## src/rtl/vn_ib_lut_loader.sv

```systemverilog
// vn_ib_lut_loader
// Converts a valid/ready stream of quantised VN IB LUT entries into the LUT's
// active-low write port, one entry per cycle, at strictly increasing
// addresses 0..VN_LOAD_CYCLE-1. It reports progress and flags a complete,
// resident table to the layered decoder.
//
// Optional feature: define VN_IB_LOADER_CHECKSUM_EN to build an XOR checksum
// over the streamed image. It is compared against checksum_i, which is
// captured with load_start_i. Without the macro, checksum_i is unused and
// load_err_o is tied low.
//
// Handshake: an entry transfers on a rising edge where entry_valid_i and
// entry_ready_o are both high. entry_ready_o depends only on the FSM state,
// never on entry_valid_i. A source holding valid must keep entry_i stable
// until the transfer happens.
//
// Parameter legality: 1 <= VN_LOAD_CYCLE <= 2**WR_ADDR_BITWIDTH.
module vn_ib_lut_loader #(
    parameter int WR_ADDR_BITWIDTH = 6,
    parameter int WR_BITWIDTH      = 4,
    parameter int VN_LOAD_CYCLE    = 64
) (
    input  logic                        sys_clk,
    input  logic                        rst,
    input  logic                        load_start_i,
    input  logic [WR_BITWIDTH-1:0]      checksum_i,
    input  logic [WR_BITWIDTH-1:0]      entry_i,
    input  logic                        entry_valid_i,
    output logic                        entry_ready_o,
    output logic [WR_ADDR_BITWIDTH-1:0] waddr_o,
    output logic [WR_BITWIDTH-1:0]      wdata_o,
    output logic                        wen_o,
    output logic                        load_busy_o,
    output logic                        load_done_o,
    output logic                        lut_ready_o,
    output logic                        load_err_o,
    output logic [1:0]                  dbg_state_o
);

    typedef enum logic [1:0] {
        ST_IDLE = 2'd0,
        ST_LOAD = 2'd1,
        ST_DONE = 2'd2
    } state_e;

    // Terminal count. When the table fills the whole address space this is
    // the all-ones value, so the counter never has to reach 2**WIDTH.
    localparam logic [WR_ADDR_BITWIDTH-1:0] CNT_LAST =
        WR_ADDR_BITWIDTH'(VN_LOAD_CYCLE - 1);

    state_e                        state_q, state_d;
    logic [WR_ADDR_BITWIDTH-1:0]   cnt_q, cnt_d;
    logic [WR_ADDR_BITWIDTH-1:0]   waddr_q, waddr_d;
    logic [WR_BITWIDTH-1:0]        wdata_q, wdata_d;
    logic                          wen_q, wen_d;
    logic                          lut_ready_q, lut_ready_d;

    logic                          start_accept;
    logic                          accept;
    logic                          last_accept;

    // Handshake qualifiers shared by the FSM and the datapath
    assign start_accept = (state_q == ST_IDLE) && load_start_i;
    assign accept       = entry_valid_i && entry_ready_o;
    assign last_accept  = accept && (cnt_q == CNT_LAST);

    // Next-state logic
    always_comb begin
        state_d = state_q;
        case (state_q)
            ST_IDLE: if (load_start_i) state_d = ST_LOAD;
            ST_LOAD: if (last_accept)  state_d = ST_DONE;
            ST_DONE: state_d = ST_IDLE;
            default: state_d = ST_IDLE;
        endcase
    end

    // State-decoded outputs: ready/busy in LOAD, single-cycle done pulse in DONE
    always_comb begin
        entry_ready_o = 1'b0;
        load_busy_o   = 1'b0;
        load_done_o   = 1'b0;
        case (state_q)
            ST_LOAD: begin
                entry_ready_o = 1'b1;
                load_busy_o   = 1'b1;
            end
            ST_DONE: load_done_o = 1'b1;
            default: ;
        endcase
    end

    // Write-port and progress datapath; a write strobe lasts exactly one cycle
    always_comb begin
        cnt_d       = cnt_q;
        waddr_d     = waddr_q;
        wdata_d     = wdata_q;
        wen_d       = 1'b1;
        lut_ready_d = lut_ready_q;
        if (start_accept) begin
            cnt_d       = '0;
            lut_ready_d = 1'b0;
        end
        if (accept) begin
            waddr_d = cnt_q;
            wdata_d = entry_i;
            wen_d   = 1'b0;
            // Hold at the terminal value instead of wrapping
            if (!last_accept) cnt_d = cnt_q + 1'b1;
        end
        if (state_q == ST_DONE) lut_ready_d = 1'b1;
    end

    // State and datapath registers; reset wins over any in-flight transfer
    always_ff @(posedge sys_clk) begin
        if (rst) begin
            state_q     <= ST_IDLE;
            cnt_q       <= '0;
            waddr_q     <= '0;
            wdata_q     <= '0;
            wen_q       <= 1'b1;
            lut_ready_q <= 1'b0;
        end else begin
            state_q     <= state_d;
            cnt_q       <= cnt_d;
            waddr_q     <= waddr_d;
            wdata_q     <= wdata_d;
            wen_q       <= wen_d;
            lut_ready_q <= lut_ready_d;
        end
    end

`ifdef VN_IB_LOADER_CHECKSUM_EN
    logic [WR_BITWIDTH-1:0] acc_q, acc_d;
    logic [WR_BITWIDTH-1:0] chk_q, chk_d;
    logic                   err_q, err_d;

    // Checksum: the last entry is folded into acc on its acceptance edge, so
    // in DONE acc already holds the XOR of the full image
    always_comb begin
        acc_d = acc_q;
        chk_d = chk_q;
        err_d = err_q;
        if (start_accept) begin
            acc_d = '0;
            chk_d = checksum_i;
            err_d = 1'b0;
        end
        if (accept) acc_d = acc_q ^ entry_i;
        if (state_q == ST_DONE) err_d = (acc_q != chk_q);
    end

    // Checksum registers
    always_ff @(posedge sys_clk) begin
        if (rst) begin
            acc_q <= '0;
            chk_q <= '0;
            err_q <= 1'b0;
        end else begin
            acc_q <= acc_d;
            chk_q <= chk_d;
            err_q <= err_d;
        end
    end

    assign load_err_o = err_q;
`else
    logic unused_checksum;
    assign unused_checksum = ^checksum_i;
    assign load_err_o      = 1'b0;
`endif

    assign waddr_o     = waddr_q;
    assign wdata_o     = wdata_q;
    assign wen_o       = wen_q;
    assign lut_ready_o = lut_ready_q;
    assign dbg_state_o = state_q;

endmodule

```

## config.mk

```make
export PLATFORM = ihp-sg13g2
export DESIGN_NAME = vn_ib_lut_loader
export DESIGN_NICKNAME = d
export VERILOG_FILES = /design/src/rtl/vn_ib_lut_loader.sv
export SDC_FILE = /design/constraint.sdc
export NUM_CORES = 1
export LEC_CHECK = 0
export BUFFER_PORTS_ARGS = -buffer_cell sg13g2_buf_2
export CORE_AREA = 25 25 88 91
export CTS_BUF_LIST = sg13g2_buf_2
export DETAILED_ROUTE_END_ITERATION = 8
export DIE_AREA = 0 0 113 116
export GPL_ROUTABILITY_DRIVEN = 0
export PLACE_DENSITY_LB_ADDON = 0.25
export SLEW_MARGIN = 20
export SYNTH_ARGS = -nofsm -noshare
export SYNTH_HDL_FRONTEND = slang
export SYNTH_SLANG_ARGS = --single-unit
```

## constraint.sdc

```tcl
create_clock -name sys_clk -period 0.85 [get_ports sys_clk]
set_input_delay 0.0425 -clock sys_clk [delete_from_list [all_inputs] [get_ports sys_clk]]
set_output_delay 0.0425 -clock sys_clk [all_outputs]
set_load 0.01 [all_outputs]
```

==> Word-level counts from Yosys, hierarchy flattened <==
Cells that the tools add are included.
{ "totals": {"ramBits": 0, "word_cells": 29, "ff_bits": 20, "latchBits": 0, "n_memories": 0, "inputBits": 12, "romBits": 0} }
{ "op_classes": {"n_reduce_logical": 6, "n_addsub": 1, "n_shift": 0, "muxes": 11, "n_div": 0, "n_eq_ne": 5, "magnitude_cmp": 0, "n_bitwise": 0, "n_mul": 0} }
{ "op_table": {"columns": ["operator", "count"], "rows": [
  ["two-way mux 6 bit", 3],
  ["adder 6 x 1 -> 6 bit (second input constant)", 1],
  ["equality test 6 bit (second input constant)", 1],
  ["two-way mux 1 bit", 5],
  ["two-way mux 2 bit", 2],
  ["inequality test 2 bit (second input constant)", 2],
  ["one-hot mux 2 bit (2 select lines)", 1],
  ["logical AND 1 bit", 3],
  ["equality test 2 x 1 -> 1 bit (second input constant)", 1],
  ["equality test 2 bit (second input constant)", 1],
  ["logical NOT 2 bit", 1],
  ["AND reduction 2 bit", 1],
  ["nonzero test 2 bit", 1]
]} }

==> Logic depth before layout (Yosys ltp) <==
Gate-level depths: netlist (run 1).
{ "depth": {"word_depth": 6, "mapped_depth": 5, "ltp_nobuf": 4} }

==> Worst setup path before layout (run 1) <==
No wires, ideal clock.
{ "synth_timing": {"kind": "reg2reg", "startpoint": "reg state_q[0] (netlist: dbg_state_o[0])", "endpoint": "reg cnt_q[0]", "synth_period_minus_slack_ps": 900, "path_slack_ps": -50, "stages_incl_launch_ff": 6, "t_arrival_ps": 773, "setup_ps": 127, "required_time_ps": 723, "cell_sequence": "dfrbpq_1 nor2b_1 and2_1 buf_8 nand2_1 a21oi_1"} }
{ "synth_between": {"elab_chain_len": 6} }
{ "synth_rtl": {"columns": ["element", "line", "source"], "rows": [
  ["from (decl)", "51", "state_e state_q, state_d;"],
  ["from (signal assigned)", "124", "state_q <= state_d;"],
  ["equality test 2 x 1 -> 1 bit *", "83", "case (state_q)"],
  ["two-way mux 1 bit *", "83", null],
  ["net entry_ready_o", "29", "output logic entry_ready_o,"],
  ["logical AND 1 bit *", "64", "assign accept = entry_valid_i && entry_ready_o;"],
  ["logical AND 1 bit", "65", "assign last_accept = accept && (cnt_q == CNT_LAST);"],
  ["two-way mux 6 bit", "109", "if (!last_accept) cnt_d = cnt_q + 1'b1;"],
  ["two-way mux 6 bit *", "104", "if (accept) begin"],
  ["to (signal assigned)", "125", "cnt_q <= cnt_d;"],
  ["to (decl)", "52", "logic [WR_ADDR_BITWIDTH-1:0] cnt_q, cnt_d;"]
]} }
Mark *: on every way through the listed nets, which the timed path passes. The rest lies on a longest branch.
A chain may end at the register's enable or synchronous reset.

==> Final worst setup path (run 1) <==
{ "layout_timing": {"startpoint": "reg state_q[0] (netlist: dbg_state_o[0])", "endpoint": "reg cnt_q[1]"} }
{ "layout_between": {"elab_chain_len": 6} }
{ "layout_rtl": {"columns": ["element", "line"], "rows": [
  ["equality test 2 x 1 -> 1 bit", "83"],
  ["two-way mux 1 bit", "83"],
  ["logical AND 1 bit", "64"],
  ["logical AND 1 bit", "65"],
  ["two-way mux 6 bit", "109"],
  ["two-way mux 6 bit *", "104"]
]} }
Every way passes the cells marked *; elsewhere a longest branch is shown, timed or not.

==> summary.txt, run 1 <==
Setup path
  – Worst EP required: 0.93 ns
  – Worst Path Max Fanout: 3
  – Crit end category: register
  – Critical path arrival: 0.99 ns
  – Most used cell, CP: or2_1
  – Cell family with most CP delay: simple AND/OR/NAND/NOR gates
  – CP max-delay cell: dfrbpq_2
  – Slowest cell delay on critical path: 0.22 ns
  – Crit path buf inv count: 1
  – CP cell instances: nand3b_1 -> buf_1 -> or2_1 -> or2_1 -> a21oi_2
  – CP startpoint kind: register
  – Setup CP Type: register to register

Timing
  – Max-fanout violation count: 0
  – Final setup fails: 17
  – Fin. max-slew vios: 0
  – Fmax: 1.10 GHz
  – Hold Worst Slack: 0.00260 ns
  – Slew @ Worst Pin: 0.171 ns
  – Unrepaired setup endpoints after global routing: true
  – Setup TNS: -0.425 ns
  – Tmin final: 0.911 ns
  – Final setup margin: -0.0606 ns
  – Hold Vio Cnt, Final: 0
  – Period utilization: 107%
  – Slew headroom: 93.2%
  – Clock Skew: 0.00862 ns

Place
  – Final HPWL DP: 2600 µm
  – Area post-placement: 2140 µm²
  – I/O Buffers: 24
  – Placed cells: 157
  – Pre-CTS setup slack: -0.0928 ns

Die
  – I/O pins: 30
  – N_taps: 0
  – Total die area: 13,100 µm²
  – Core ar.: 4010 µm²
  – Row count: 17
  – Die Ht: 116 µm
  – Die X: 113 µm
  – Starting Density: 42.8%

Routing
  – First-pass DRT Iterations: 4
  – Vias per cell: 5.06
  – Final WL: 3540 µm
  – WL Metal3: 1320 µm
  – Overall via count from detail_route: 870
  – WL/cell: 20.6 µm
  – Drt drc: 0
  – Routed wl Metal4: 83 µm
  – 1st-iter DRT viols: 50
  – WL Metal2: 2140 µm
  – ANT nets after route: 0

Clock tree
  – CTS H-Tree Depth: 2
  – Clock Latency Late Sink: 0.20 ns
  – Max clock buf depth: 2
  – Root Buffer: buf_2
  – Clk slew on worst S/H paths: 0.07 ns
  – Clock sinks: 20
  – TritonCTS Buffers: 5
  – Clock tree from TritonCTS: done

Status
  – Outcome: finished with violations
  – Failing checks: negative setup slack

Synth
  – Leading cell type by number of instances after synthesis: nand2_1
  – Post-synth top area share: 57.1%
  – Part of the Yosys area used for sequential elements: 57.1%
  – Main synth FF type: dfrbpq_1
  – Register bit total from synthesis: 20
  – Leading area contributor after synthesis: dfrbpq_1
  – Yosys warning total: 1
  – Mapped Cells: 104
  – Post-synth top cells: nand2_1, dfrbpq_1, a21oi_1
  – Synthesized cell area: 1710 µm²
  – Post-synthesis cell type count: 24
  – Syn_area_per_cell: 16.5 µm²
  – Synth top area cells: dfrbpq_1, nand2_1, a21oi_1, nor3_1, buf_1

Global routing
  – GR Util All Layers: 3.79%
  – Initial antenna violation count: 0
  – Pin count of the biggest net entering global routing: 9
  – Total congestion overflow: 0
  – Vias in the first global route: 838
  – First-pass GRT wire length: 5300 µm

Pwr
  – Leakage dissipation: 112 nW
  – Pwr/cell area: 727 nW/µm²
  – VDD IR max: 3.96 mV
  – Overall power: 1.76 mW

Layout
  – Share of cells above drive strength 1: 34.9%
  – Post-Layout Cell Count: 172
  – # diodes: 0
  – Final Util: 60.2%
  – Nets: 186
  – Synthesis-to-layout area growth: 40.8%
  – Final Cell Area: 2410 µm²

Worst hold path
  – Hold WC Path Type: input pin to register

Run
  – Max cap viols: 0
==> layout make-up <==
cell class	instances	area, µm²
tie cells	21	152
repair buffers	51	508
multi-input cells	72	711
fillers	215	1590
clock buffers	5	45.4
flip-flops and latches	20	982
inverters	3	16.3
==> routing by layer <==
layer   part of all wire [%]  track usage, %
Metal5                     0               0
Metal4                   2.3               0
Metal3                    37            5.15
Metal2                    60            10.5
==> cells in the final DEF (no fill, tap or decap), types with 4 or more instances in the layout <==
master and count:
nand2_2 7, buf_1 15, tiehi 20, buf_8 4, dfrbpq_1 19, buf_2 35, a21oi_2 5, nor3_1 5
nand2_1 19, a21oi_1 11
==> path summary, 6_finish.rpt <==
| check | slack (ns) | cells past startpoint | to | start |
|---|---|---|---|---|
| hold / removal | 0.003 | 2 | cnt_q[5] | rst |
| hold reg to reg | 0.30 | 2 | waddr_o[2] | waddr_o[2] |
| setup / recovery | -0.06 | 5 | cnt_q[1] | dbg_state_o[0] |
| setup reg to reg | -0.06 | 5 | cnt_q[1] | dbg_state_o[0] |
==> report_power, final <==
part | internal, mW | switching (mW)
Combinational | 0.0741 | 0.0812
Clock | 0.117 | 0.199
Sequential | 1.28 | 0.00567
Total | 1.47 | 0.286
==> registers in the layout, indices dropped and copies added (netlist names) <==
signal       cells
cnt_q            6
wdata_o          4
waddr_o          6
wen_o            1
dbg_state_o      2
lut_ready_o      1
==> repair_timing <==
item / 4_1_cts / 5_1_grt
gates resized for setup: 15 / 15
endpoints found under the hold margin: 0 / 4
setup buffers: 6 / 3
setup endpoints to repair: 19 / 22
hold buffers: 0 / 2
pin swaps: 9 / 8
==> kinds of logic (layout without fill, tap and decap cells) <==
logic type	Yosys count	in the layout	share of synthesized area, %
other cells	2	21	0.847
compound gates	20	20	11.1
flops	20	20	57.1
simple gates	51	51	24.9
buf+inv	10	59	4.97
mux	1	1	1.06
(Power assumes the default switching activity.)
==> run 2, diff against run 1 <==
clock period = 1.01 ns   (was 0.85 ns; I/O delays follow)
==> run 2 against run 1 <==
Effect of this change:
- the run now ends clean
- utilization decreased by 6.1 points
- combinational power decreased by 42%
- maximum frequency increased by 1.4%
- die area unchanged
- clock power decreased by 17%
- routed wire length decreased by 12%
- largest power group unchanged
- sequential power decreased by 16%
- total power decreased by 18%
- highest routed layer unchanged
- clock-buffer cell count unchanged
- first-iteration DRC count increased by 30%
- final area decreased by 10%
- critical path depth unchanged
- critical endpoint is now waddr_o[2]
==> summary.txt, run 2 (synthesis gave the netlist of run 1 again) <==
Global routing
  – Vias in the first global route: 849
  – Initial antenna violation count: 0
  – GR Util All Layers: 3.66%
  – Pin count of the biggest net entering global routing: 9
  – Total congestion overflow: 0
  – First-pass GRT wire length: 5110 µm

Routing
  – ANT nets after route: 0
  – Vias per cell: 5.01
  – Drt drc: 0
  – First-pass DRT Iterations: 4
  – WL/cell: 19.4 µm
  – Overall via count from detail_route: 807
  – Final WL: 3130 µm
  – 1st-iter DRT viols: 65

Timing
  – Fmax: 1.11 GHz
  – Fin. max-slew vios: 0
  – Hold Worst Slack: 0.0217 ns
  – Slew headroom: 92.9%
  – Final setup margin: 0.112 ns
  – Period utilization: 88.9%
  – Tmin final: 0.898 ns
  – Clock Skew: 0.00664 ns
  – Setup TNS: 0 ns
  – Hold Vio Cnt, Final: 0
  – Max-fanout violation count: 0
  – Final setup fails: 0
  – Slew @ Worst Pin: 0.178 ns

Run
  – Max cap viols: 0

Layout
  – Synthesis-to-layout area growth: 26.7%
  – Commonest non-fill, non-tap cell in the layout: buf_2
  – Post-Layout Cell Count: 161
  – Most frequent cells in the layout: buf_2, nand2_1, dfrbpq_1, tiehi
  – Nets: 175
  – Final Util: 54.2%
  – Fill count: 243
  – Share of cells above drive strength 1: 20.5%
  – Final Cell Area: 2170 µm²
  – # diodes: 0

Clock tree
  – Clock tree from TritonCTS: done
  – CTS H-Tree Depth: 2
  – Clock Latency Late Sink: 0.19 ns
  – Hold buffer count at CTS: 0
  – Max clock buf depth: 2
  – TritonCTS Buffers: 5
  – Clock sinks: 20
  – Root Buffer: buf_2
  – Clk slew on worst S/H paths: 0.06 ns

Setup path
  – Reg2reg start: dbg_state_o[0]
  – CP Depth: 5
  – Reg2Reg Depth: 5
  – Crit path buf inv count: 1
  – CP startpoint kind: register
  – Slowest cell delay on critical path: 0.22 ns
  – CP max-delay cell: dfrbpq_1
  – Critical Path Source: dbg_state_o[0]
  – Critical path arrival: 0.97 ns
  – Crit end category: register
  – Setup CP Type: register to register
  – Critical Path End: waddr_o[2]
  – Worst EP required: 1.08 ns
  – R2R setup slack: 0.11 ns
  – Reg2reg end: waddr_o[2]
  – Worst Path Max Fanout: 7
  – CP cell instances: nor2b_1 -> and2_2 -> buf_1 -> nand2_1 -> a21oi_1
  – Cell family with most CP delay: simple AND/OR/NAND/NOR gates

Die
  – N_taps: 0
  – I/O pins: 30
  – Core ar.: 4010 µm²
  – Die Ht: 116 µm
  – Die X: 113 µm
  – Total die area: 13,100 µm²
  – Row count: 17
  – Starting Density: 42.8%

Pwr
  – Overall power: 1.43 mW
  – Leakage dissipation: 120 nW
  – Pwr/cell area: 659 nW/µm²
  – VDD IR max: 3.89 mV

Place
  – Final HPWL DP: 2440 µm
  – Pre-CTS setup slack: 0.0524 ns
  – I/O Buffers: 24
  – Placed cells: 154
  – Area post-placement: 2100 µm²

Status
  – Outcome: finished clean

Worst hold path
  – Hold depth: 3
  – Hold WC Path Type: input pin to register
run 2: changes by cell type in the layout (fill, tap and decap cells not counted), moves of 2 or more:
cell,previous run,this run
a21oi_1,11,15
a21oi_2,5,1
buf_2,35,29
buf_8,4,0
dlygate4sd3_1,2,0
nand2_1,19,26
nand2_2,7,0
nor2_1,3,5
nor2_2,3,1
nor2b_1,0,2
nor2b_2,2,0
run 2: final cells by class:
type	count	area (µm²)	share of cell area (%)
Timing Repair Buffer	40	341	15.7
Clock buffer	5	45.4	2.09
Tie cell	21	152	7.02
Sequential cell	20	980	45.1
Inverter	3	16.3	0.752
Multi-Input combinational cell	72	637	29.3
run 2: routing by layer:
layer / track usage (%) / routed length (µm) / vias to the layer above
Metal1: - / - / 454
Metal2: 9.25 / 1780 / 335
Metal3: 5.71 / 1240 / 18
Metal4: 0 / 116 / 0
Metal5: 0 / 0 / -
run 2: how the worst min path moves through the flow:
stage          startpoint          to
3_3_place_gp   entry_i[0]  wdata_o[0]
6_report       entry_i[0]  wdata_o[0]
4_1_cts        entry_i[0]  wdata_o[0]
2_1_floorplan  entry_i[0]  wdata_o[0]
3_5_place_dp   entry_i[1]  wdata_o[1]
5_1_grt        entry_i[1]  wdata_o[1]
run 2: power by group:
| part | switching (mW) | internal [mW] |
|---|---|---|
| registers | 0.00432 | 1.08 |
| clock network | 0.163 | 0.0985 |
| logic | 0.0554 | 0.0349 |
run 2: worst reg2reg max path, delay by kind of cell (launching register included):
kind / cells / stage delay [ns]
flops: 1 / 0.22
buf+inv: 1 / 0.11
simple gates: 3 / 0.39
compound gates: 1 / 0.06
run 2: what timing repair did:
action / in CTS / in global routing
resized for setup: 0 / 1
setup buffers: 0 / 2
endpoints found under the setup margin: 0 / 8
